==> config.mk <==
export PLATFORM = ihp-sg13g2
export DESIGN_NAME = midi_tx
export DESIGN_NICKNAME = d
export VERILOG_FILES = /design/src/rtl/midi_pkg.sv /design/src/rtl/midi_uart_tx_byte.sv /design/src/rtl/midi_tx.sv
export SDC_FILE = /design/constraint.sdc
export NUM_CORES = 1
export LEC_CHECK = 0
export ABC_AREA = 1
export BUFFER_PORTS_ARGS = -buffer_cell sg13g2_buf_2
export CORE_ASPECT_RATIO = 0.6
export CORE_UTILIZATION = 30
export CTS_CLUSTER_DIAMETER = 50
export CTS_CLUSTER_SIZE = 8
export DETAILED_ROUTE_END_ITERATION = 8
export PLACE_DENSITY_LB_ADDON = 0.25
export SLEW_MARGIN = 20
export SYNTH_ARGS = -nofsm -noshare
export SYNTH_HDL_FRONTEND = slang
export SYNTH_SLANG_ARGS = --single-unit
==> constraint.sdc <==
create_clock -name clk -period 1.15 [get_ports clk]
set_input_delay 0.115 -clock clk [delete_from_list [all_inputs] [get_ports clk]]
set_output_delay 0.115 -clock clk [all_outputs]
set_load 0.05 [all_outputs]
==> src/rtl/midi_pkg.sv <==
// midi_pkg: shared MIDI constants, FSM state types and the message-length decoder
// used by the MIDI OUT transmitter.
package midi_pkg;

  localparam int MIDI_BAUD = 31250;

  // Status-byte upper nibbles
  localparam logic [3:0] NOTE_OFF = 4'h8;
  localparam logic [3:0] NOTE_ON  = 4'h9;
  localparam logic [3:0] POLY_AT  = 4'hA;
  localparam logic [3:0] CC       = 4'hB;
  localparam logic [3:0] PROG     = 4'hC;
  localparam logic [3:0] CH_AT    = 4'hD;
  localparam logic [3:0] PITCH    = 4'hE;
  localparam logic [3:0] SYS      = 4'hF;

  typedef enum logic [1:0] {
    ST_IDLE,
    ST_LOAD,
    ST_SEND
  } msg_state_e;

  typedef enum logic [1:0] {
    BIT_IDLE,
    BIT_START,
    BIT_DATA,
    BIT_STOP
  } bit_state_e;

  // Total bytes in the message introduced by this status byte; 0 = not a status byte.
  function automatic logic [1:0] midi_msg_len(input logic [7:0] status);
    logic [1:0] len;
    len = 2'd0;
    if (status[7]) begin
      case (status[7:4])
        NOTE_OFF, NOTE_ON, POLY_AT, CC, PITCH: len = 2'd3;
        PROG, CH_AT:                           len = 2'd2;
        SYS: begin
          case (status[3:0])
            4'h1, 4'h3: len = 2'd2;
            4'h2:       len = 2'd3;
            default:    len = 2'd1;
          endcase
        end
        default: len = 2'd0;
      endcase
    end
    return len;
  endfunction

endpackage

==> src/rtl/midi_uart_tx_byte.sv <==
// midi_uart_tx_byte: single-byte 8N1 serializer. tx is registered from the bit
// phase, so the line trails the phase by one clock; done marks the last STOP cycle.
module midi_uart_tx_byte
  import midi_pkg::*;
#(
  parameter int CLKS_PER_BIT = 1600
) (
  input  logic       clk,
  input  logic       reset,
  input  logic       start,
  input  logic [7:0] data,
  output logic       done,
  output logic       tx
);

  localparam int CW = $clog2(CLKS_PER_BIT);

  bit_state_e    state, state_nxt;
  logic [CW-1:0] baud_cnt;
  logic [2:0]    bit_cnt;
  logic [7:0]    shift_q;
  logic          bit_end;

  assign bit_end = (baud_cnt == CW'(CLKS_PER_BIT - 1));

  // NOTE: every always_comb output gets a default first; a path that leaves one
  // unassigned would infer a latch.
  always_comb begin
    state_nxt = state;
    done      = 1'b0;
    case (state)
      BIT_IDLE:  if (start) state_nxt = BIT_START;
      BIT_START: if (bit_end) state_nxt = BIT_DATA;
      BIT_DATA:  if (bit_end && bit_cnt == 3'd7) state_nxt = BIT_STOP;
      BIT_STOP: begin
        if (bit_end) begin
          done      = 1'b1;
          state_nxt = BIT_IDLE;
        end
      end
      default: state_nxt = BIT_IDLE;
    endcase
  end

  // NOTE: sequential state uses non-blocking assignments so every flop samples
  // pre-edge values regardless of statement order.
  always_ff @(posedge clk or negedge reset) begin
    if (!reset) begin
      state    <= BIT_IDLE;
      baud_cnt <= '0;
      bit_cnt  <= '0;
      shift_q  <= '0;
      tx       <= 1'b1;
    end else begin
      state <= state_nxt;
      case (state)
        BIT_START: tx <= 1'b0;
        BIT_DATA:  tx <= shift_q[0];
        default:   tx <= 1'b1;
      endcase
      if (state == BIT_IDLE) begin
        baud_cnt <= '0;
        bit_cnt  <= '0;
        if (start) shift_q <= data;
      end else if (bit_end) begin
        baud_cnt <= '0;
        if (state == BIT_DATA) begin
          bit_cnt <= bit_cnt + 3'd1;
          shift_q <= {1'b0, shift_q[7:1]};
        end
      end else begin
        baud_cnt <= baud_cnt + CW'(1);
      end
    end
  end

endmodule

==> src/rtl/midi_tx.sv <==
// midi_tx: MIDI OUT message sequencer feeding an 8N1 byte serializer.
// Optional running-status suppression is enabled by defining MIDI_TX_RUNNING_STATUS_EN.
module midi_tx
  import midi_pkg::*;
#(
  parameter int CLK_FREQ = 50_000_000,
  parameter int BAUD     = MIDI_BAUD
) (
  input  logic       clk,
  input  logic       reset,
  input  logic       msg_valid,
  output logic       msg_ready,
  input  logic [7:0] msg_byte0,
  input  logic [7:0] msg_byte1,
  input  logic [7:0] msg_byte2,
  output logic       tx,
  output logic       busy,
  output logic       msg_err
);

  localparam int CLKS_PER_BIT = CLK_FREQ / BAUD;

  msg_state_e      state, state_nxt;
  logic [2:0][7:0] msg_q;
  logic [1:0]      idx_q, last_q;
  logic [1:0]      msg_len;
  logic            ready_q, err_q;
  logic            transfer, byte_start, byte_done, rs_hit;

  assign msg_len  = midi_msg_len(msg_byte0);
  assign transfer = msg_valid & ready_q;

`ifdef MIDI_TX_RUNNING_STATUS_EN
  logic [7:0] rs_q;  // 8'h00 means no running status held
  logic       is_chan;

  assign is_chan = (msg_byte0 >= 8'h80) && (msg_byte0 <= 8'hEF);
  assign rs_hit  = is_chan && (msg_byte0 == rs_q);

  always_ff @(posedge clk or negedge reset) begin
    if (!reset) begin
      rs_q <= 8'h00;
    end else if (transfer && msg_len != 2'd0) begin
      if (is_chan) rs_q <= msg_byte0;
      else if (msg_byte0[7:3] == 5'b11110) rs_q <= 8'h00;
    end
  end
`else
  assign rs_hit = 1'b0;
`endif

  always_comb begin
    state_nxt  = state;
    byte_start = 1'b0;
    case (state)
      ST_IDLE: if (transfer && msg_len != 2'd0) state_nxt = ST_LOAD;
      ST_LOAD: begin
        byte_start = 1'b1;
        state_nxt  = ST_SEND;
      end
      ST_SEND: if (byte_done) state_nxt = (idx_q == last_q) ? ST_IDLE : ST_LOAD;
      default: state_nxt = ST_IDLE;
    endcase
  end

  // msg_ready reopens one cycle after the FSM reaches IDLE, which is when the
  // registered line finishes the final stop bit.
  always_ff @(posedge clk or negedge reset) begin
    if (!reset) begin
      state   <= ST_IDLE;
      ready_q <= 1'b1;
      err_q   <= 1'b0;
      // NOTE: the byte buffer is small and reset so nothing undefined ever reaches tx.
      msg_q   <= '0;
      idx_q   <= '0;
      last_q  <= '0;
    end else begin
      state   <= state_nxt;
      ready_q <= (state == ST_IDLE) && (state_nxt == ST_IDLE);
      err_q   <= transfer && (msg_len == 2'd0);
      if (transfer && msg_len != 2'd0) begin
        msg_q  <= {{1'b0, msg_byte2[6:0]}, {1'b0, msg_byte1[6:0]}, msg_byte0};
        idx_q  <= rs_hit ? 2'd1 : 2'd0;
        last_q <= msg_len - 2'd1;
      end else if (state == ST_SEND && byte_done && idx_q != last_q) begin
        idx_q <= idx_q + 2'd1;
      end
    end
  end

  midi_uart_tx_byte #(
    .CLKS_PER_BIT(CLKS_PER_BIT)
  ) u_byte (
    .clk  (clk),
    .reset(reset),
    .start(byte_start),
    .data (msg_q[idx_q]),
    .done (byte_done),
    .tx   (tx)
  );

  assign msg_ready = ready_q;
  assign busy      = ~ready_q;
  assign msg_err   = err_q;

endmodule
==> impl_metrics.ini, run 1 <==
[status]
status = finished, violations left
violations = negative setup slack

[clock_tree]
cts_tree = done
clk_path_buf_depth = 2
insertion_delay_ns = 0.18
htreeDepth = 3
cts_buffers = 9
cts.sink_count = 55
root_buffer = buf_8
hold_buffers = 0
clk_pin_slew_ns = 0.03

[detailed_routing]
wirelength_mm = 8.28
wl_metal4_um = 50
wl_per_cell_um = 24.7
wl_metal2_mm = 3.49
wl_metal3_mm = 4.74
antenna_left = 0
first_pass_iters = 4
via_per_inst = 5.83
drc = 0
drt_iter0_drc = 62
route.vias.total = 1960

[synthesis]
synth_area_per_cell_sq_um = 18.4
synth_top_cell_area_share_pct = 58.9
yosysWarnings = 1
synthTopCellsByArea = dfrbpq_1, mux2_1, inv_1
synth_common_cells = dfrbpq_1, inv_1, mux2_1, nand2_1, nor2_1
ys_ff_latch = 55
syn_inst = 248
ys.flop_type = dfrbpq_1
synth_area_sq_um = 4570
synth_nets = 275
ys_types = 28
ys_seq_area_share_pct = 58.9
synth_most_common_cell = dfrbpq_1
synth_top_area_cell = dfrbpq_1

[global_routing]
grt_pass1_wl_mm = 12.7
grt_pass1_vias = 2100
antenna_found_initial = 0
gr-total-overflow = 0
grt.total_usage_pct = 4.47
grt_max_degree = 9

[job]
drv_cap = 0

[setup_path]
crit-reg2reg-capture = state[0]
crit_arrival_ns = 1.24
reg2reg_slack_ns = -0.03
critPathMaxFanout = 4
setup.worst_path.end_class = register
crit_chain = nand2_2 > nor3_2 > nand3_1 > nor2b_2 > buf_2 > nand4_1 > buf_1 > o21ai_1
critPathMaxStageDelay_ns = 0.19
cp_top_family = simple AND/OR/NAND/NOR gates
crit_path_top_delay_cell = dfrbpq_2
required_ns = 1.20
crit_type = register to register
cp-start-kind = register
regToRegStartpoint = u_byte.baud_cnt[0]
crit_buf_inv = 2
ff2ff_path_depth = 8

[worst_hold_path]
hold_path_end = msg_err
holdCritPathClass = input port to register
hp-start = msg_byte0[7]
hold_depth = 2

[power]
power_frac_clock_pct = 28.3
power_frac_comb_pct = 1.9
powerDensity_nw_per_um2 = 669
ir_drop_mv = 10.3
p_leak_nw = 583
internal_power_mw = 3.16
power_switching_mw = 0.496
p_seq_share_pct = 69.8
switching_share_pct = 13.6

[die]
io_pins = 31
design.die.area_sq_um = 25400
core_region_area_sq_um = 14400
initial_core_util_pct = 31.7
nWellTaps = 0
rows = 24
die_width_um = 194
die_h_um = 131

[sta]
hold_viol_final = 0
worst_pin_slew_ns = 0.212
holdWs_ns = 0.0592
fmax_mhz = 844
skew_ns = 0.00345
period_needed_ns = 1.18
rsz0062_at_grt = true
drv_fanout = 0
maxSlewHeadroom_pct = 91.6
timing.final.ws_setup_ns = -0.0348
maxSlewViolCount = 0
setup_viol = 10
fin_crit_sh_pct = 103

[placed_design]
gp_congestion = 0.499
placed_cell_area_sq_um = 5000
dp_hpwl_mm = 6.08
io_buffers = 28

[cells_and_area]
areaGrowthSynthToFinish_pct = 19.4
final_design_area_no_fill_sq_um = 5460
drive_above_1_share_pct = 23.5
nNetsFinal = 364
fill_cells = 924
antennaDiodeCount = 0
[state kept, by name, indices dropped and copies added (netlist names)]
signal	flops
msg_q	22
u_byte.baud_cnt	11
u_byte.shift_q	8
u_byte.bit_cnt	3
idx_q	2
last_q	2
state	2
u_byte.state	2
msg_err	1
msg_ready	1
u_byte.tx	1
[power groups by stage]
stage          Sequential, mW  Clock, mW  Combinational, mW
4_1_cts                  2.55       1.07             0.0695
6_report                 2.55       1.04             0.0686
5_1_grt                  2.55       1.13             0.0756
3_5_place_dp             2.58          0             0.0688
3_3_place_gp             2.58          0             0.0688
2_1_floorplan            2.58          0            0.00272
[worst max path at each step]
stage | from | to | slack [ns] | cells past startpoint
after floorplan | msg_ready | msg_q[13] | 0.02 | 5
after global placement | u_byte.baud_cnt[1] | u_byte.shift_q[6] | 0.009 | 9
after detailed placement | u_byte.baud_cnt[1] | u_byte.shift_q[7] | -0.009 | 9
after CTS | u_byte.baud_cnt[1] | u_byte.shift_q[6] | 0.006 | 9
after global routing | u_byte.baud_cnt[1] | u_byte.shift_q[1] | -0.12 | 9
final | u_byte.baud_cnt[0] | state[0] | -0.03 | 8
[cell families (layout without fill, tap and decap cells)]
family	after synthesis	count (layout)	share of synthesized area [%]
compound gates	44	44	9.51
buf+inv	40	128	6.51
simple gates	86	86	16.2
xor+xnor	3	3	0.952
mux	20	20	7.93
flops	55	55	58.9
[per-layer routing]
metal	vias to the layer above	share of wire, %	track usage [%]
Metal1	1058	-	-
Metal2	894	42	8.27
Metal4	2	0.60	0
Metal3	6	57	9.37
Metal5	-	0.024	0
[worst register-to-register path: cells and delay by family (launching register included)]
| family | cells | stage delay [ns] |
|---|---|---|
| simple gates | 5 | 0.61 |
| buf+inv | 2 | 0.23 |
| flops | 1 | 0.19 |
| compound gates | 1 | 0.03 |
[area by class of cell]
| cell class | instances | area (sq um) | share of cell area, % |
|---|---|---|---|
| Timing Repair Buffer | 86 | 722 | 13.2 |
| Inverter | 32 | 185 | 3.39 |
| Sequential cell | 55 | 2700 | 49.4 |
| Clock buffer | 9 | 212 | 3.89 |
| Multi-Input combinational cell | 153 | 1640 | 30.0 |
| Clock inverter | 1 | 5.44 | 0.0997 |
[stage by stage]
step / power (mW) / setup TNS [ns] / worst slack, ns / utilization (%) / instances
after global routing: 3.75 / -1.86 / -0.117 / 37.9 / 336
after detailed placement: 2.64 / -0.0242 / -0.00948 / 34.7 / 304
after floorplan: 2.58 / 0 / 0.0230 / - / 248
after global placement: 2.64 / 0 / 0.00883 / 34.7 / 304
final: 3.65 / -0.175 / -0.0348 / 37.9 / 336
after CTS: 3.69 / 0 / 0.00568 / 36.7 / 324
[cell usage in the layout (no fill, tap or decap)]
master and instances:
buf_8 9, or2_1 1, a21oi_1 12, dfrbpq_2 1
xnor2_1 3, buf_2 42, inv_4 1, nor3_2 4
nand2_2 9, inv_2 3, a221oi_1 2, nor2_2 6
a21o_1 1, mux2_1 20, and2_1 1, nand4_1 5
o21ai_1 17, inv_1 29, nor2b_1 4, nor2b_2 1
a22oi_1 12, nand2_1 15, buf_4 3, and3_1 1
nor3_1 10, nor2_1 15, buf_1 41, dfrbpq_1 54
nand2b_1 5, nand3_1 9
[repair_timing]
action	in CTS	in global routing
setup buffers	10	17
setup endpoints to repair	8	22
pin swaps	0	7
resized for setup	0	21
Power figures use the tool's default switching activity.
==> run 2, diff against run 1 <==
--- a/config.mk
+++ b/config.mk
@@ -13,6 +13,7 @@
 export CTS_CLUSTER_SIZE = 8
 export DETAILED_ROUTE_END_ITERATION = 8
 export PLACE_DENSITY_LB_ADDON = 0.25
+export SKIP_CTS_REPAIR_TIMING = 1
 export SLEW_MARGIN = 20
 export SYNTH_ARGS = -nofsm -noshare
 export SYNTH_HDL_FRONTEND = slang
==> impl_metrics.ini, run 2 (synthesis gave the netlist of run 1 again) <==
[power]
ir_drop_mv = 8.97
power_frac_clock_pct = 28.3
powerDensity_nw_per_um2 = 673
power_switching_mw = 0.494
switching_share_pct = 13.5
p_seq_share_pct = 69.8
p_leak_nw = 585
internal_power_mw = 3.16
power.total_mw = 3.65
power_frac_comb_pct = 1.9

[die]
io_pins = 31
die_width_um = 194
design.die.area_sq_um = 25400
die_h_um = 131
initial_core_util_pct = 31.7
core_region_area_sq_um = 14400
nWellTaps = 0
rows = 24

[placed_design]
placed_cell_area_sq_um = 5000
io_buffers = 28
dp_hpwl_mm = 6.08
gp_congestion = 0.499

[global_routing]
grt_pass1_wl_mm = 12.5
gr-total-overflow = 0
antenna_found_initial = 0
grt.total_usage_pct = 4.41
grt_max_degree = 9
grt_pass1_vias = 2075

[cells_and_area]
areaGrowthSynthToFinish_pct = 18.7
antennaDiodeCount = 0
fill_cells = 926
final_design_area_no_fill_sq_um = 5430
final_cell_mix = dfrbpq_1, buf_2, buf_1, inv_1, mux2_1
nNetsFinal = 362
utilization_pct = 37.7
drive_above_1_share_pct = 22.5
reg_top3 = msg_q: 22 flops, u_byte.baud_cnt: 11 flops, u_byte.shift_q: 8 flops
largest_reg_flops = 22
final_common_cell = dfrbpq_1
largest_register = msg_q

[detailed_routing]
wirelength_mm = 8.30
via_per_inst = 5.90
wl_per_cell_um = 24.8
drt_iter0_drc = 82
drc = 0
first_pass_iters = 4
route.vias.total = 1969
antenna_left = 0

[sta]
skew_ns = 0.00324
timing.final.ws_setup_ns = -0.0375
tns_ns = -0.238
maxSlewViolCount = 0
fmax_mhz = 842
holdWs_ns = 0.0592
maxSlewHeadroom_pct = 91.5
fin_crit_sh_pct = 103
drv_fanout = 0
hold_viol_final = 0
setup_viol = 10
period_needed_ns = 1.19
worst_pin_slew_ns = 0.213
rsz0062_at_grt = true

[status]
status = finished, violations left
violations = negative setup slack

[clock_tree]
cts_tree = done
insertion_delay_ns = 0.18
htreeDepth = 3
cts_buffers = 9
root_buffer = buf_8
clk_path_buf_depth = 2
clk_pin_slew_ns = 0.03
cts.sink_count = 55

[setup_path]
critPathMaxFanout = 4
cp-start-kind = register
required_ns = 1.20
setup.worst_path.end_class = register
crit_type = register to register
crit_arrival_ns = 1.24
reg2reg_slack_ns = -0.04

[worst_hold_path]
holdCritPathClass = input port to register

[job]
drv_cap = 0
[run 2: worst paths after layout]
check	cells past startpoint	startpoint	end
worst max register to register	8	u_byte.baud_cnt[0]	state[0]
max in group asynchronous	3	reset	u_byte.bit_cnt[2]
worst max-delay path	8	u_byte.baud_cnt[0]	state[0]
worst min-delay path	2	msg_byte0[7]	msg_err
min in group asynchronous	1	reset	msg_q[21]
worst min register to register	1	msg_q[7]	msg_q[7]
[run 2: cell type report]
type                            instances  area [sq um]  area share [%]
Inverter                               32           185            3.41
Clock inverter                          1          5.44           0.100
Sequential cell                        55          2700            49.6
Multi-Input combinational cell        153          1630            29.9
Timing Repair Buffer                   84           706            13.0
Clock buffer                            9           212            3.91
[run 2: power by group through the flow]
| stage | logic, mW | registers, mW | clock network (mW) |
|---|---|---|---|
| 2_1_floorplan | 0.00272 | 2.58 | 0 |
| 3_3_place_gp | 0.0688 | 2.58 | 0 |
| 3_5_place_dp | 0.0688 | 2.58 | 0 |
| 6_report | 0.0683 | 2.55 | 1.03 |
| 4_1_cts | 0.0695 | 2.55 | 1.07 |
| 5_1_grt | 0.0756 | 2.55 | 1.13 |
[run 2: critical path, stage by stage, from the launching register on]
cell and delay, ns:
dfrbpq_2 0.19, nand2_2 0.07, nor3_2 0.12, nand3_1 0.13, nor2b_2 0.12, buf_1 0.10, nand4_1 0.18, buf_1 0.13
o21ai_1 0.03
[run 2: stage by stage]
step           cells  worst slack (ns)
2_1_floorplan    248            0.0230
3_3_place_gp     304           0.00883
3_5_place_dp     304          -0.00948
4_1_cts          314           -0.0258
5_1_grt          334            -0.116
6_report         334           -0.0375
[run 2: routing by layer]
| layer | up-vias | global-route usage, % | wire (um) |
|---|---|---|---|
| Metal5 | - | 0 | 0 |
| Metal4 | 0 | 0 | 24 |
| Metal3 | 4 | 9.33 | 4710 |
| Metal2 | 912 | 8.07 | 3560 |
| Metal1 | 1053 | - | - |
==> run 3, diff against run 2 <==
--- a/config.mk
+++ b/config.mk
@@ -8,7 +8,7 @@
 export ABC_AREA = 1
 export BUFFER_PORTS_ARGS = -buffer_cell sg13g2_buf_2
 export CORE_ASPECT_RATIO = 0.6
-export CORE_UTILIZATION = 30
+export CORE_UTILIZATION = 52
 export CTS_CLUSTER_DIAMETER = 50
 export CTS_CLUSTER_SIZE = 8
 export DETAILED_ROUTE_END_ITERATION = 8
@@ -17,4 +17,5 @@
 export SLEW_MARGIN = 20
 export SYNTH_ARGS = -nofsm -noshare
 export SYNTH_HDL_FRONTEND = slang
+export SYNTH_HIERARCHICAL = 1
 export SYNTH_SLANG_ARGS = --single-unit
==> impl_metrics.ini, run 3 <==
[synthesis]
yosysWarnings = 4
ys_seq_area_share_pct = 57.0
synth_nets = 305
synth_area_sq_um = 4720
ys.flop_type = dfrbpq_1
ys_ff_latch = 55
syn_inst = 278
synth_top_cell_area_share_pct = 57.0
synth_top_area_cell = dfrbpq_1
synthTopCellsByArea = dfrbpq_1, nand2_1, mux2_1
synth_most_common_cell = dfrbpq_1
synth_common_cells = dfrbpq_1, nand2_1, nor2_1, inv_1, a21oi_1
synth_area_per_cell_sq_um = 17.0
ys_types = 25

[status]
status = finished, violations left
violations = negative setup slack

[cells_and_area]
final_common_cell = dfrbpq_1
antennaDiodeCount = 0
areaGrowthSynthToFinish_pct = 16.7
largest_reg_flops = 22
largest_register = msg_q
nNetsFinal = 384
final_cell_mix = dfrbpq_1, nand2_1, buf_1, buf_2, nor2_1
drive_above_1_share_pct = 20.4
final_cells = 362
reg_top3 = msg_q: 22 flops, u_byte/baud_cnt: 11 flops, u_byte/shift_q: 8 flops
fill_cells = 458
utilization_pct = 62.7

[die]
rows = 19
io_pins = 31
core_region_area_sq_um = 8790
die_h_um = 109
die_width_um = 158
design.die.area_sq_um = 17200
initial_core_util_pct = 53.7
nWellTaps = 0

[placed_design]
dp_hpwl_mm = 5.83
pre_cts_ws_ns = -0.0863
dp.cells = 338
io_buffers = 28
gp_congestion = 0.454

[sta]
skew_ns = 0.00922
setup_viol = 7
period_needed_ns = 1.23
holdWs_ns = 0.0391
drv_fanout = 0
tns_ns = -0.228
fin_crit_sh_pct = 107
maxSlewHeadroom_pct = 88.7
worst_pin_slew_ns = 0.283
timing.final.ws_setup_ns = -0.0828
fmax_mhz = 811
hold_viol_final = 0
maxSlewViolCount = 0
rsz0062_at_grt = true

[clock_tree]
clk_pin_slew_ns = 0.05
insertion_delay_ns = 0.23
cts.sink_count = 55
cts_tree = done
cts_buffers = 9
clk_path_buf_depth = 2
htreeDepth = 3
root_buffer = buf_4

[power]
p_leak_nw = 232
power_switching_mw = 0.449
power_frac_clock_pct = 22.5
internal_power_mw = 2.92
powerDensity_nw_per_um2 = 611
switching_share_pct = 13.4
power_frac_comb_pct = 2.2
p_seq_share_pct = 75.3
ir_drop_mv = 4.48

[setup_path]
cp-start-kind = register
setup.worst_path.end_class = register
cp_top_family = simple AND/OR/NAND/NOR gates
crit_type = register to register
crit_arrival_ns = 1.35
required_ns = 1.27
crit_buf_inv = 3
crit_path_top_delay_cell = dfrbpq_2
critPathMaxFanout = 3
crit_chain = nand2_2 > nor3_2 > buf_1 > buf_2 > nand4_1 > nor3_2 > buf_1 > nand3_1 > nand2_1 > nor2b_1
critPathMaxStageDelay_ns = 0.19

[worst_hold_path]
holdCritPathClass = input port to register

[global_routing]
grt_pass1_vias = 2109
grt.total_usage_pct = 6.14
gr-total-overflow = 0
antenna_found_initial = 0
grt_pass1_wl_mm = 12.1
grt_max_degree = 9

[detailed_routing]
first_pass_iters = 4
route.vias.total = 1998
wl_per_cell_um = 20.3
wirelength_mm = 7.36
drc = 0
antenna_left = 0
drt_iter0_drc = 99
via_per_inst = 5.52

[job]
drv_cap = 0
[run 3: cell count changes after synthesis, moves of 5 or more]
cell	delta
nand2_1	+29
nor2_1	+14
a22oi_1	-11
o21ai_1	-10
nand3_1	+7
a21oi_1	+6
nor2b_1	+5
[run 3: cell families after synthesis]
kind of cell	Yosys count	share of synthesized area (%)
xor gates and xnor gates	3	0.922
buffers and inverters	38	5.91
DFF	55	57.0
and+or+nand+nor	137	24.0
muxes	17	6.53
AOI/OAI and AO/OA	28	5.61
[run 3: path summary, 6_finish.rpt]
path	startpoint	end	slack (ns)	depth (start not counted)
max in group asynchronous	reset	msg_q[17]	0.70	3
hold / removal	msg_valid	msg_err	0.04	3
setup / recovery	u_byte/baud_cnt[0]	u_byte/baud_cnt[10]	-0.08	10
min in group asynchronous	reset	u_byte/bit_cnt[2]	0.12	1
hold reg to reg	msg_ready	msg_err	0.29	1
setup reg to reg	u_byte/baud_cnt[0]	u_byte/baud_cnt[10]	-0.08	10
[run 3: metal layers]
metal   GRT usage [%]  routed length (um)  part of all wire, %  vias to the layer above
Metal1              -                   -                    -                     1109
Metal2           13.7                3730                   51                      869
Metal3           11.1                3550                   48                       20
Metal4              0                  89                  1.2                        0
Metal5              0                   0                    0                        -
[run 3: cell type report]
class,count,area (sq um),area share (%)
inverter,31,178,3.23
sequential,55,2700,48.9
clock inverter,1,5.44,0.0987
multi-input combinational,185,1790,32.4
clock buffer,15,174,3.16
timing repair buffer,75,670,12.1
[run 3: worst min-delay path: cells and delay by family]
kind | cells | cell delay (ns)
buffers and inverters | 2 | 0.09
AND/OR/NAND/NOR | 1 | 0.03
[run 3: per-stage QoR]
| step | area, sq um | total power [mW] |
|---|---|---|
| 3_5_place_dp | 5230 | 2.64 |
| 2_1_floorplan | 4750 | 2.58 |
| 5_1_grt | 5510 | 3.45 |
| 6_report | 5510 | 3.37 |
| 4_1_cts | 5410 | 3.38 |
| 3_3_place_gp | 5230 | 2.64 |
[run 3: power by group through the flow]
stage | Combinational [mW] | Sequential [mW] | Clock, mW
2_1_floorplan | 0.00652 | 2.57 | 0
3_3_place_gp | 0.0720 | 2.57 | 0
3_5_place_dp | 0.0738 | 2.57 | 0
4_1_cts | 0.0741 | 2.53 | 0.777
5_1_grt | 0.0832 | 2.53 | 0.835
6_report | 0.0754 | 2.53 | 0.758
